## config.mk

```make
export PLATFORM = asap7
export DESIGN_NAME = bypass_fifo_n_flat
export DESIGN_NICKNAME = d
export VERILOG_FILES = /design/src/rtl/bypass_fifo_n_pkg.sv /design/src/rtl/bypass_fifo_n_if.sv /design/src/rtl/bypass_fifo_n_mem.sv /design/src/rtl/bypass_fifo_n.sv /design/src/flat_wrapper.sv
export SDC_FILE = /design/constraint.sdc
export NUM_CORES = 1
export LEC_CHECK = 0
export BUFFER_PORTS_ARGS = -buffer_cell BUFx2_ASAP7_75t_R
export CAP_MARGIN = 20
export CORE_UTILIZATION = 40
export CORNER = BC
export DETAILED_ROUTE_END_ITERATION = 7
export PLACE_DENSITY_LB_ADDON = 0.25
export SKIP_CTS_REPAIR_TIMING = 1
export SYNTH_ARGS = -nofsm -noshare
export SYNTH_HDL_FRONTEND = slang
export SYNTH_SLANG_ARGS = --single-unit
```

## constraint.sdc

```tcl
# times in ps, capacitances in fF
create_clock -name CLK -period 300 [get_ports CLK]
set_clock_uncertainty 20 [all_clocks]
set_input_delay 15 -clock CLK [delete_from_list [all_inputs] [get_ports CLK]]
set_output_delay 15 -clock CLK [all_outputs]
set_load 2 [all_outputs]
```

## src/rtl/bypass_fifo_n_pkg.sv

```systemverilog
// rtl/bypass_fifo_n_pkg.sv - shared sizing helpers for the bypass FIFO family
package bypass_fifo_pkg;

  localparam int DEFAULT_WIDTH = 8;
  localparam int DEFAULT_DEPTH = 4;

  // Smallest r with 2**r >= value; clog2(1) == 0.
  function automatic int clog2(input int value);
    int r;
    r = 0;
    for (int i = 0; i < 31; i++) begin
      if ((1 << i) < value) begin
        r = i + 1;
      end
    end
    return r;
  endfunction

  // Pointers keep at least one bit so DEPTH=1 still has a legal vector.
  function automatic int ptr_width(input int depth);
    return clog2((depth < 2) ? 2 : depth);
  endfunction

  function automatic int count_width(input int depth);
    return clog2(depth + 1);
  endfunction

  localparam int DEFAULT_PTR_W = ptr_width(DEFAULT_DEPTH);
  localparam int DEFAULT_CNT_W = count_width(DEFAULT_DEPTH);

endpackage

```

## src/rtl/bypass_fifo_n_if.sv

```systemverilog
// rtl/bypass_fifo_n_if.sv - enqueue/dequeue/round-handshake bundle of bypass_fifo_n
interface bypass_fifo_n_if #(
  parameter int WIDTH = 8,
  parameter int DEPTH = 4
);
  import bypass_fifo_pkg::*;

  localparam int CNT_W = count_width(DEPTH);

  logic             ENQ;
  logic [WIDTH-1:0] ENQ_VALUE;
  logic             NOT_FULL;
  logic             DEQ;
  logic [WIDTH-1:0] DEQ_VALUE;
  logic             NOT_EMPTY;
  logic [CNT_W-1:0] COUNT;
  logic             RESET;
  logic             CONSUMED;
  logic             CONSUMED_BEFORE;

  // Rule side: drives requests and the round reset, observes status.
  modport master (
    output ENQ, ENQ_VALUE, DEQ, RESET,
    input  NOT_FULL, DEQ_VALUE, NOT_EMPTY, COUNT, CONSUMED, CONSUMED_BEFORE
  );

  modport slave (
    input  ENQ, ENQ_VALUE, DEQ, RESET,
    output NOT_FULL, DEQ_VALUE, NOT_EMPTY, COUNT, CONSUMED, CONSUMED_BEFORE
  );

endinterface

```

## src/rtl/bypass_fifo_n_mem.sv

```systemverilog
// rtl/bypass_fifo_n_mem.sv - DEPTH x WIDTH register file, one write port, async read, no reset
module bypass_fifo_n_mem #(
  parameter int WIDTH = 8,
  parameter int DEPTH = 4,
  parameter int PTR_W = 2
) (
  input  logic             CLK,
  input  logic             wr_en,
  input  logic [PTR_W-1:0] wr_addr,
  input  logic [WIDTH-1:0] wr_data,
  input  logic [PTR_W-1:0] rd_addr,
  output logic [WIDTH-1:0] rd_data
);

  logic [WIDTH-1:0] mem [DEPTH];

  always_ff @(posedge CLK) begin
    if (wr_en) begin
      mem[wr_addr] <= wr_data;
    end
  end

  assign rd_data = mem[rd_addr];

endmodule

```

## src/rtl/bypass_fifo_n.sv

```systemverilog
// rtl/bypass_fifo_n.sv - DEPTH-entry bypass FIFO with round consumed tracking
// BYPASS_FIFO_N_COMB_BYPASS_EN: when defined, an empty FIFO forwards ENQ_VALUE to DEQ_VALUE combinationally.
module bypass_fifo_n
  import bypass_fifo_pkg::*;
#(
  parameter int WIDTH = DEFAULT_WIDTH,
  parameter int DEPTH = DEFAULT_DEPTH
) (
  input  logic            CLK,
  input  logic            RST,
  bypass_fifo_n_if.slave  fifo_if
);

  localparam int PTR_W = ptr_width(DEPTH);
  localparam int CNT_W = count_width(DEPTH);

  localparam logic [PTR_W-1:0] PTR_LAST   = PTR_W'(DEPTH - 1);
  localparam logic [PTR_W-1:0] PTR_ONE    = PTR_W'(1);
  localparam logic [CNT_W-1:0] CNT_ONE    = CNT_W'(1);
  localparam logic [CNT_W-1:0] COUNT_FULL = CNT_W'(DEPTH);

  logic [PTR_W-1:0] rd_ptr;
  logic [PTR_W-1:0] wr_ptr;
  logic [CNT_W-1:0] count;
  logic             consumed;

  logic             empty;
  logic             not_full;
  logic             not_empty;
  logic             enq_ok;
  logic             deq_ok;
  logic             pass_through;
  logic             do_write;
  logic             do_read;
  logic [WIDTH-1:0] head_value;

  function automatic logic [PTR_W-1:0] ptr_inc(input logic [PTR_W-1:0] p);
    return (p == PTR_LAST) ? '0 : p + PTR_ONE;
  endfunction

  // NOT_FULL looks at stored state only, so a full FIFO drops ENQ even alongside DEQ.
  assign empty    = (count == '0);
  assign not_full = (count != COUNT_FULL);

`ifdef BYPASS_FIFO_N_COMB_BYPASS_EN
  assign not_empty         = !empty || fifo_if.ENQ;
  assign fifo_if.DEQ_VALUE = empty ? fifo_if.ENQ_VALUE : head_value;
  assign pass_through      = empty && enq_ok && deq_ok;
`else
  assign not_empty         = !empty;
  assign fifo_if.DEQ_VALUE = head_value;
  assign pass_through      = 1'b0;
`endif

  assign enq_ok = fifo_if.ENQ && not_full;
  assign deq_ok = fifo_if.DEQ && not_empty;

  // A pass-through transfer never touches storage, pointers or count.
  assign do_write = enq_ok && !pass_through;
  assign do_read  = deq_ok && !pass_through;

  bypass_fifo_n_mem #(
    .WIDTH (WIDTH),
    .DEPTH (DEPTH),
    .PTR_W (PTR_W)
  ) u_mem (
    .CLK     (CLK),
    .wr_en   (do_write && !RST),
    .wr_addr (wr_ptr),
    .wr_data (fifo_if.ENQ_VALUE),
    .rd_addr (rd_ptr),
    .rd_data (head_value)
  );

  always_ff @(posedge CLK) begin
    if (RST) begin
      rd_ptr <= '0;
      wr_ptr <= '0;
      count  <= '0;
    end else begin
      if (do_write) begin
        wr_ptr <= ptr_inc(wr_ptr);
      end
      if (do_read) begin
        rd_ptr <= ptr_inc(rd_ptr);
      end
      case ({do_write, do_read})
        2'b10:   count <= count + CNT_ONE;
        2'b01:   count <= count - CNT_ONE;
        default: count <= count;
      endcase
    end
  end

  // Round reset wins over an accepted enqueue in the same cycle.
  always_ff @(posedge CLK) begin
    if (RST) begin
      consumed <= 1'b0;
    end else if (fifo_if.RESET) begin
      consumed <= 1'b0;
    end else if (enq_ok) begin
      consumed <= 1'b1;
    end
  end

  assign fifo_if.NOT_FULL        = not_full;
  assign fifo_if.NOT_EMPTY       = not_empty;
  assign fifo_if.COUNT           = count;
  assign fifo_if.CONSUMED        = enq_ok || consumed;
  assign fifo_if.CONSUMED_BEFORE = consumed;

endmodule

```

## src/flat_wrapper.sv

```systemverilog
// flat-port wrapper written by rule: the top's interface ports become plain ports
module bypass_fifo_n_flat import bypass_fifo_pkg::*;
#(
  parameter int WIDTH = DEFAULT_WIDTH,
  parameter int DEPTH = DEFAULT_DEPTH
)
  (CLK, RST, fifo_if_ENQ, fifo_if_ENQ_VALUE, fifo_if_DEQ, fifo_if_RESET, fifo_if_NOT_FULL, fifo_if_DEQ_VALUE, fifo_if_NOT_EMPTY, fifo_if_COUNT, fifo_if_CONSUMED, fifo_if_CONSUMED_BEFORE);
  bypass_fifo_n_if #(.WIDTH(WIDTH), .DEPTH(DEPTH)) fifo_if_i ();
  input  logic CLK;
  input  logic RST;
  input wire logic [$bits(fifo_if_i.ENQ)-1:0] fifo_if_ENQ;
  input wire logic [$bits(fifo_if_i.ENQ_VALUE)-1:0] fifo_if_ENQ_VALUE;
  input wire logic [$bits(fifo_if_i.DEQ)-1:0] fifo_if_DEQ;
  input wire logic [$bits(fifo_if_i.RESET)-1:0] fifo_if_RESET;
  output wire logic [$bits(fifo_if_i.NOT_FULL)-1:0] fifo_if_NOT_FULL;
  output wire logic [$bits(fifo_if_i.DEQ_VALUE)-1:0] fifo_if_DEQ_VALUE;
  output wire logic [$bits(fifo_if_i.NOT_EMPTY)-1:0] fifo_if_NOT_EMPTY;
  output wire logic [$bits(fifo_if_i.COUNT)-1:0] fifo_if_COUNT;
  output wire logic [$bits(fifo_if_i.CONSUMED)-1:0] fifo_if_CONSUMED;
  output wire logic [$bits(fifo_if_i.CONSUMED_BEFORE)-1:0] fifo_if_CONSUMED_BEFORE;
  assign fifo_if_i.ENQ = fifo_if_ENQ;
  assign fifo_if_i.ENQ_VALUE = fifo_if_ENQ_VALUE;
  assign fifo_if_i.DEQ = fifo_if_DEQ;
  assign fifo_if_i.RESET = fifo_if_RESET;
  assign fifo_if_NOT_FULL = fifo_if_i.NOT_FULL;
  assign fifo_if_DEQ_VALUE = fifo_if_i.DEQ_VALUE;
  assign fifo_if_NOT_EMPTY = fifo_if_i.NOT_EMPTY;
  assign fifo_if_COUNT = fifo_if_i.COUNT;
  assign fifo_if_CONSUMED = fifo_if_i.CONSUMED;
  assign fifo_if_CONSUMED_BEFORE = fifo_if_i.CONSUMED_BEFORE;
  bypass_fifo_n #(.WIDTH(WIDTH), .DEPTH(DEPTH)) u_core (.CLK(CLK), .RST(RST), .fifo_if(fifo_if_i));
endmodule
```

==> results of run 1 <==
sequential cells by signal, summed over array words and instances, names as in the netlist, named ones only:
name,flops
u_core.fifo_if.CONSUMED_BEFORE,1
u_core.fifo_if.COUNT,3
u_core.rd_ptr,2
u_core.u_mem.mem,32
u_core.wr_ptr,2
logic make-up after synthesis:
| family | count (synthesis) |
|---|---|
| AO/OA/AOI/OAI | 67 |
| AND/OR/NAND/NOR | 75 |
| buffers and inverters | 55 |
| flip-flops | 42 |
| XOR/XNOR | 3 |
final cells by class:
type,count,area share [%]
clock buffers,6,1.40
flip-flops and latches,42,35.5
multi-input cells,145,40.7
inverters,43,5.46
clock inverters,1,0.212
well taps,62,5.25
repair buffers,54,11.5
metal layers:
layer | track usage, % | share of wire, % | vias up
M1 | - | - | 889
M2 | 13.9 | 43 | 1051
M3 | 11.3 | 48 | 66
M4 | 2.70 | 7.3 | 10
M5 | 1.20 | 1.1 | 0
M6 | 0 | 0 | 0
M7 | 0 | 0 | -
how the worst min path moves through the flow:
stage | startpoint | end | slack [ps] | cells after the start
2_1_floorplan | RST | register | -7 | 1
3_3_place_gp | fifo_if_RESET | u_core.fifo_if.CONSUMED_BEFORE | 10 | 3
3_5_place_dp | fifo_if_RESET | u_core.fifo_if.CONSUMED_BEFORE | 11 | 3
4_1_cts | fifo_if_RESET | u_core.fifo_if.CONSUMED_BEFORE | -35 | 3
5_1_grt | fifo_if_DEQ | u_core.fifo_if.COUNT[2] | 0.6 | 5
6_report | fifo_if_DEQ | u_core.fifo_if.COUNT[2] | 0.7 | 5
cells in the final DEF, fill, tap and decap left out:
cell and instances:
OA211x2 10, NAND2x2 4, OA21x2 3, AOI22x1 1, NAND2x1 12, OR2x4 1
BUFx2 58, DFFHQNx1 42, AO21x1 32, AO21x2 19, AND2x2 3, AND4x1 1
AOI21x1 1, INVx1 43, OAI21x1 1, AND2x6 1, XOR2x2 1, AND3x1 37
INVx3 1, NOR2x1 11, BUFx3 1, XNOR2x2 2, OR3x2 2, BUFx4f 1
OR3x1 3
worst max-delay path: stages, from the launching register on:
cell and delay [ps]:
DFFHQNx1 61, INVx1 29, OA211x2 37, AO21x1 17, BUFx2 16
stage by stage:
| step | setup WS, ps | util [%] | hold WS [ps] | cells | total power, mW |
|---|---|---|---|---|---|
| 6_report | 61.5 | 48.0 | 0.739 | 353 | 0.568 |
| 5_1_grt | 53.5 | 48.0 | 0.552 | 353 | 0.588 |
| 4_1_cts | 62.1 | 45.3 | -34.8 | 327 | 0.564 |
| 3_5_place_dp | 93.7 | 44.6 | 10.9 | 320 | 0.468 |
| 3_3_place_gp | 95.2 | 44.6 | 10.4 | 320 | 0.467 |
| 2_1_floorplan | 124 | - | -7.11 | 242 | 0.446 |
power by group:
group          switching [mW]  internal (mW)
Clock                  0.0692         0.0326
Sequential             0.0263          0.281
Combinational          0.0704         0.0882
==> flow_summary.ini, run 1 <==
[run_status]
outcome = finished, final reports clean

[synth]
synth_cells = 242
synthTopCellsByArea = DFFHQNx1 41%, AND3x1 11%, AO21x1 9.4%
async_flop_share_pct = 0
synth.distinct_cells = 24
synth-main-ff-cell = DFFHQNx1
syn_avg_cell_area_um2 = 0.123
seq_area_frac_synth_pct = 41.0
synth_fa_ha_area_share_pct = 0
yosys-top-cells-count = 43 x INVx1, 42 x DFFHQNx1, 37 x AND3x1, 32 x AO21x1, 19 x AO21x2
synth_compound_area_share_pct = 22.1
yosysTopAreaCellShare_pct = 41.0
synth_warnings = 1
synth_comb_area_leader = simple AND/OR/NAND/NOR gates
yosys.area.top_type = DFFHQNx1
yosysMostFrequentCell = INVx1
syn-cell-area_um2 = 29.8
synthSimpleGateAreaFrac_pct = 23.3
synth.net_count = 255
synth.ff_latch_count = 42
synth_xor_area_share_pct = 1.61

[setup_path]
crit_fanout = 9
reg2reg_from = u_core.fifo_if.COUNT[0]
cp.arrival_ps = 203
reg2reg_to = u_core.u_mem.mem[0][3]
worst_setup_path_end_kind = output pin
reg2regPathDepth = 4
path_class = register to output pin
rrSetupSlack_ps = 92
critPathCapture = fifo_if_DEQ_VALUE[6]
worstSetupStartpointType = register
critical_path_required_ps = 265

[grt]
grt_pass1_wl_um = 848
grt_start_max_net_pins = 33
grt_pass1_vias = 1826
track_usage_pct = 5.98
grt_overflow = 0

[drt]
first_pass_iters = 4
initialDrtViolationCount = 35
wirelength_um = 532
wl_per_cell_um = 1.51
wl_m4_um = 39
wl_m3_um = 255
post-route-drc-count = 0
final_antenna_net_count = 0
dr_total_vias = 2016
drt-m2-wl_um = 230
routed_via_density = 5.71

[timing]
slew_viol_final = 0
setup_violations = 0
rsz0062_at_grt = no
worst_slew_pin_slew_ps = 117
max_freq_mhz = 4190
max-slew-margin-rel_pct = 63.4
setup_tns_ps = 0
finalCritPeriodShare_pct = 79.5
fin_crit_ps = 238
finalHoldViolations = 0

[flow_run]
max_cap_viol_count = 0

[floorplanning]
core_region_area_um2 = 71.9
num_rows = 31
die_w_um = 10.6
dieArea_um2 = 113
die_y_um = 10.6
io_pins = 28
initial_core_util_pct = 41.5

[layout]
final_area_um2 = 34.5
multi_input_area_um2 = 14.0
regArea_um2 = 12.2
final_nets = 304
fill_cells = 412
drive_gt1_share_pct = 36.8
num_antenna_cells = 0
area_growth_pct = 15.5

[place]
io_buffers = 27
gp_congestion = 0.518
dpl.hpwl_um = 368
placed_cell_area_um2 = 32.0

[cts]
clock_path_buffers = 2
clkTransAtPathRegs_ps = 28
h-tree-depth = 2
clock_latency_ps = 39
cts_inserted_buffers = 5
cts.sink_count = 42
root_buffer = BUFx2
cts_tree = done

[hold_path]
min_path_type = input pin to register

[power_and_ir_drop]
power_density_mw_per_mm2 = 16500
vdd_drop_max_uv = 3790
p_leak_nw = 20.6
(Power assumes the default switching activity.)
==> run 2: changes to the inputs <==
ABC_AREA = 1   (was default)
clock period = 204 ps   (was 300 ps; I/O delays follow)
==> run 2 against run 1 <==
Against the previous run: sequential share of layout area down 1.7 points; first-iteration DRC count shrank 17%; worst hold slack improved by 1.0 ps; via count is 4.4% lower; utilization increased by 3.1 points; final cell count is 0.57% lower; setup slack lost 61 ps; die area down 1.9%; critical path type unchanged; largest power group unchanged.
==> flow_summary.ini, run 2 <==
[cts]
h-tree-depth = 2
clkTransAtPathRegs_ps = 27
cts_inserted_buffers = 5
cts.sink_count = 42
root_buffer = BUFx2
cts_tree = done
clock_latency_ps = 40
clock_path_buffers = 2

[grt]
use_m2_pct = 11.7
grt_pass1_wl_um = 766
track_usage_pct = 5.46
grt_pass1_vias = 1769
grt_overflow = 0
grt_start_max_net_pins = 17
gr-usage-m4_pct = 1.72
grt_busiest_layer = M2
m3_usage_pct = 10.7

[setup_path]
worst_setup_path_end_kind = output pin
worstPathCellList = INVx3, AO21x1, AO21x1, NAND2x1, BUFx3
cp_slowest_stage_delay_ps = 50
critical_path_required_ps = 174
worstSetupStartpointType = register
cp_common_cell = AO21x1
crit_fanout = 16
cp.arrival_ps = 173
crit_slowest_cell = DFFHQNx1
path_class = register to output pin

[power_and_ir_drop]
vdd_drop_max_uv = 5850
p_leak_nw = 21.9
power_mw = 1.40
power_density_mw_per_mm2 = 38800

[place]
io_buffers = 27
gp_congestion = 0.504
placed_cell_area_um2 = 32.2
dpl.hpwl_um = 334

[layout]
regArea_um2 = 12.2
drive_gt1_share_pct = 35.6
top_register = u_core.u_mem.mem
largest_reg_flops = 32
final_area_um2 = 36.2
final_common_cell = BUFx2
num_antenna_cells = 0
final_nets = 301
fill_cells = 409
multi_input_area_um2 = 14.4
final_cell_mix = 61 x BUFx2, 44 x NAND2x1, 42 x DFFHQNx1, 37 x OAI21x1, 34 x AO21x1
area_growth_pct = 24.2

[drt]
first_pass_iters = 2
routed_via_density = 5.49
initialDrtViolationCount = 29
final_antenna_net_count = 0
dr_total_vias = 1927
wirelength_um = 467
post-route-drc-count = 0
wl_per_cell_um = 1.33

[synth]
synth.distinct_cells = 18
synth_warnings = 1
yosys-top-cells-count = 44 x NAND2x1, 42 x DFFHQNx1, 37 x OAI21x1, 34 x AO21x1, 13 x INVx1
yosys.area.top_type = DFFHQNx1
yosysMostFrequentCell = NAND2x1
synth.net_count = 226
syn-cell-area_um2 = 29.2
synth-main-ff-cell = DFFHQNx1
synth_cells = 213
seq_area_frac_synth_pct = 42.0
syn_avg_cell_area_um2 = 0.137
async_flop_share_pct = 0
yosysTopAreaCellShare_pct = 42.0
synth.ff_latch_count = 42
synthTopCellsByArea = DFFHQNx1 42%, OAI21x1 15%, NAND2x1 13%

[timing]
rsz0062_at_grt = yes
worst_slew_pin_slew_ps = 60.3
holdWs_ps = 1.75
setup_tns_ps = 0
finalHoldViolations = 0
slew_viol_final = 0
max_freq_mhz = 4910
setup_violations = 0
fin_crit_ps = 203
finalCritPeriodShare_pct = 99.7
max-slew-margin-rel_pct = 81.2

[floorplanning]
die_y_um = 10.5
die_w_um = 10.5
num_rows = 31
dieArea_um2 = 111
core_region_area_um2 = 71.0
initial_core_util_pct = 41.1
io_pins = 28

[flow_run]
max_cap_viol_count = 0

[run_status]
outcome = finished, final reports clean

[hold_path]
min_path_type = input pin to register
==> run 2: cell types whose count changed in the layout (fill, tap and decap cells not counted), moves of 10 or more <==
cell and change:
AO21x2 -19, OA211x2 -10, AND3x1 -31, BUFx3 +19, NAND2x1 +32, OAI21x1 +36
INVx1 -32
==> run 2: worst paths after layout <==
path	startpoint	end	slack, ps	cells past startpoint
max	register	fifo_if_DEQ_VALUE[4]	0.5	5
min	fifo_if_ENQ	u_core.wr_ptr[0]	2	6
max reg2reg	u_core.fifo_if.COUNT[0]	u_core.u_mem.mem[1][6]	9	7
min reg2reg	u_core.u_mem.mem[0][0]	u_core.u_mem.mem[0][0]	15	1
==> run 2: report_power, final <==
| group | total (mW) | internal (mW) | switching, mW |
|---|---|---|---|
| logic | 0.579 | 0.299 | 0.280 |
| registers | 0.655 | 0.551 | 0.105 |
| clock network | 0.169 | 0.0684 | 0.101 |
| total | 1.40 | 0.918 | 0.486 |
==> run 2: cells by family after synthesis <==
| family | after synthesis | share of synthesized area [%] |
|---|---|---|
| compound gates | 78 | 27.6 |
| xor+xnor | 1 | 0.550 |
| buf+inv | 26 | 8.75 |
| flops | 42 | 42.0 |
| simple gates | 66 | 21.1 |
==> run 2: cell type report <==
cell class                 instances  area share [%]
tap                               62            4.99
clock buffer                       8            1.97
multi-input combinational        145            39.7
inverter                          14            1.85
sequential                        42            33.8
timing repair buffer              80            17.7
==> run 2: metrics by stage <==
step	std cells	utilization, %	setup slack (ps)
global route	351	51.0	-6.31
global placement	302	45.4	14.9
floorplan	213	-	3.65
CTS	310	46.4	-19.0
detailed placement	302	45.4	13.2
finish	351	51.0	0.515
==> run 2: routing by layer <==
layer  part of all wire, %  up-vias  wire length [µm]
M1                       -      848                 -
M2                      42     1000               197
M3                      48       52               223
M4                     4.5       27                21
M5                     5.4        0                25
M6                       0        0                 0
M7                       0        -                 0
==> run 2: worst max-delay path: cells and delay by family, from the launching register on <==
kind	cells	cell delay (ps)
AOI/OAI and AO/OA	2	38
buffers and inverters	2	32
DFF	1	50
and+or+nand+nor	1	8
==> run 3: changes to the inputs <==
ABC_AREA = default   (was 1)
RECOVER_POWER = 100   (was default)
==> run 3 against run 2 <==
Against the previous run: the run now ends with setup timing unresolved; register-to-register slack got worse by 2 ps; via count rose by 13%; global-route usage increased by 0.59 points; sequential share of layout area down 0.82 points; final area up 2.5%; sequential power is 32% lower; total power fell by 37%; clock power about the same; combinational power is 55% lower; non-clock buffer count up 2; die area rose by 1.9%; routed wire length grew 19%; largest cell class unchanged.
==> flow_summary.ini, run 3 (synthesized netlist as in run 1, its figures left out) <==
[cts]
cts_tree = done
root_buffer = BUFx2
clock_latency_ps = 40
clock_path_buffers = 2
clkTransAtPathRegs_ps = 29
cts.sink_count = 42
cts_inserted_buffers = 5
h-tree-depth = 2

[power_and_ir_drop]
p_leak_nw = 23.2
vdd_drop_max_uv = 4590
power_density_mw_per_mm2 = 23700

[floorplanning]
io_pins = 28
dieArea_um2 = 113
num_rows = 31
core_region_area_um2 = 71.9
initial_core_util_pct = 41.5
die_y_um = 10.6
die_w_um = 10.6

[timing]
setup_ws_ps = -7.59
rsz0062_at_grt = yes
holdWs_ps = 2.71
worst_slew_pin_slew_ps = 68.2
finalHoldViolations = 0
finalCritPeriodShare_pct = 104
max-slew-margin-rel_pct = 78.7
max_freq_mhz = 4730
fin_crit_ps = 212
setup_tns_ps = -26.3
setup_violations = 6
slew_viol_final = 0

[setup_path]
worstSetupStartpointType = register
path_class = register to output pin
worst_setup_path_end_kind = output pin
rrSetupSlack_ps = 8
crit_fanout = 32
critical_path_required_ps = 174
cp.arrival_ps = 181

[layout]
area_growth_pct = 24.4
num_antenna_cells = 0
top_register = u_core.u_mem.mem
fin_util_pct = 51.7
final_common_cell = BUFx2
final_nets = 332
final_cell_mix = 72 x BUFx2, 43 x INVx1, 42 x DFFHQNx1, 36 x AND3x1, 31 x AO21x1
drive_gt1_share_pct = 42.5
final_area_um2 = 37.1
largest_reg_flops = 32

[place]
dpl.hpwl_um = 377
io_buffers = 27
dp_slack_ps = 20.9
gp_congestion = 0.527
placed_cell_area_um2 = 32.9

[run_status]
violations = setup timing
outcome = finished with violations

[grt]
grt_pass1_vias = 1856
grt_overflow = 0
track_usage_pct = 6.05
grt_pass1_wl_um = 860
grt_start_max_net_pins = 33

[drt]
first_pass_iters = 2
wirelength_um = 554
post-route-drc-count = 0
initialDrtViolationCount = 17
wl_per_cell_um = 1.45
routed_via_density = 5.70
dr_total_vias = 2178
final_antenna_net_count = 0

[flow_run]
max_cap_viol_count = 0

[hold_path]
min_path_type = input pin to register
## run 3: worst max-delay path, cell delays in order (launching register included)
cell	delay (ps)
DFFHQNx1	42
BUFx10	22
NAND2x1	8
OA211x2	26
AO21x1	17
BUFx3	14
## run 3: final timing paths
path | depth (start not counted) | to | start
worst max-delay path | 5 | fifo_if_DEQ_VALUE[6] | register
worst min-delay path | 5 | u_core.fifo_if.COUNT[1] | fifo_if_ENQ
worst max register to register | 6 | register | u_core.fifo_if.COUNT[1]
worst min register to register | 2 | u_core.u_mem.mem[3][3] | u_core.u_mem.mem[3][3]
## run 3: report_power, final
group	total, mW	internal (mW)	switching (mW)
Sequential	0.448	0.414	0.0344
Combinational	0.259	0.148	0.111
Clock	0.172	0.0685	0.103
## run 3: final cells by class
| class | instances | area, µm² |
|---|---|---|
| fillers | 383 | 34.7 |
| multi-input cells | 145 | 14.0 |
| flip-flops and latches | 42 | 12.2 |
| repair buffers | 82 | 6.43 |
| inverters | 43 | 1.88 |
| well taps | 62 | 1.81 |
| clock buffers | 8 | 0.714 |
## run 3: routing by layer
| layer | wire length [µm] | vias to the layer above | GRT usage [%] |
|---|---|---|---|
| M1 | - | 946 | - |
| M2 | 237 | 1132 | 13.7 |
| M7 | 0 | - | 0 |
| M6 | 0 | 0 | 0 |
| M4 | 40 | 14 | 2.27 |
| M3 | 265 | 86 | 11.6 |
| M5 | 11 | 0 | 1.91 |
## run 3: per-stage QoR
step / power [mW] / cells
after global routing: 0.906 / 382
after detailed placement: 0.696 / 328
final: 0.879 / 382
after floorplan: 0.656 / 242
after global placement: 0.695 / 328
after CTS: 0.858 / 336
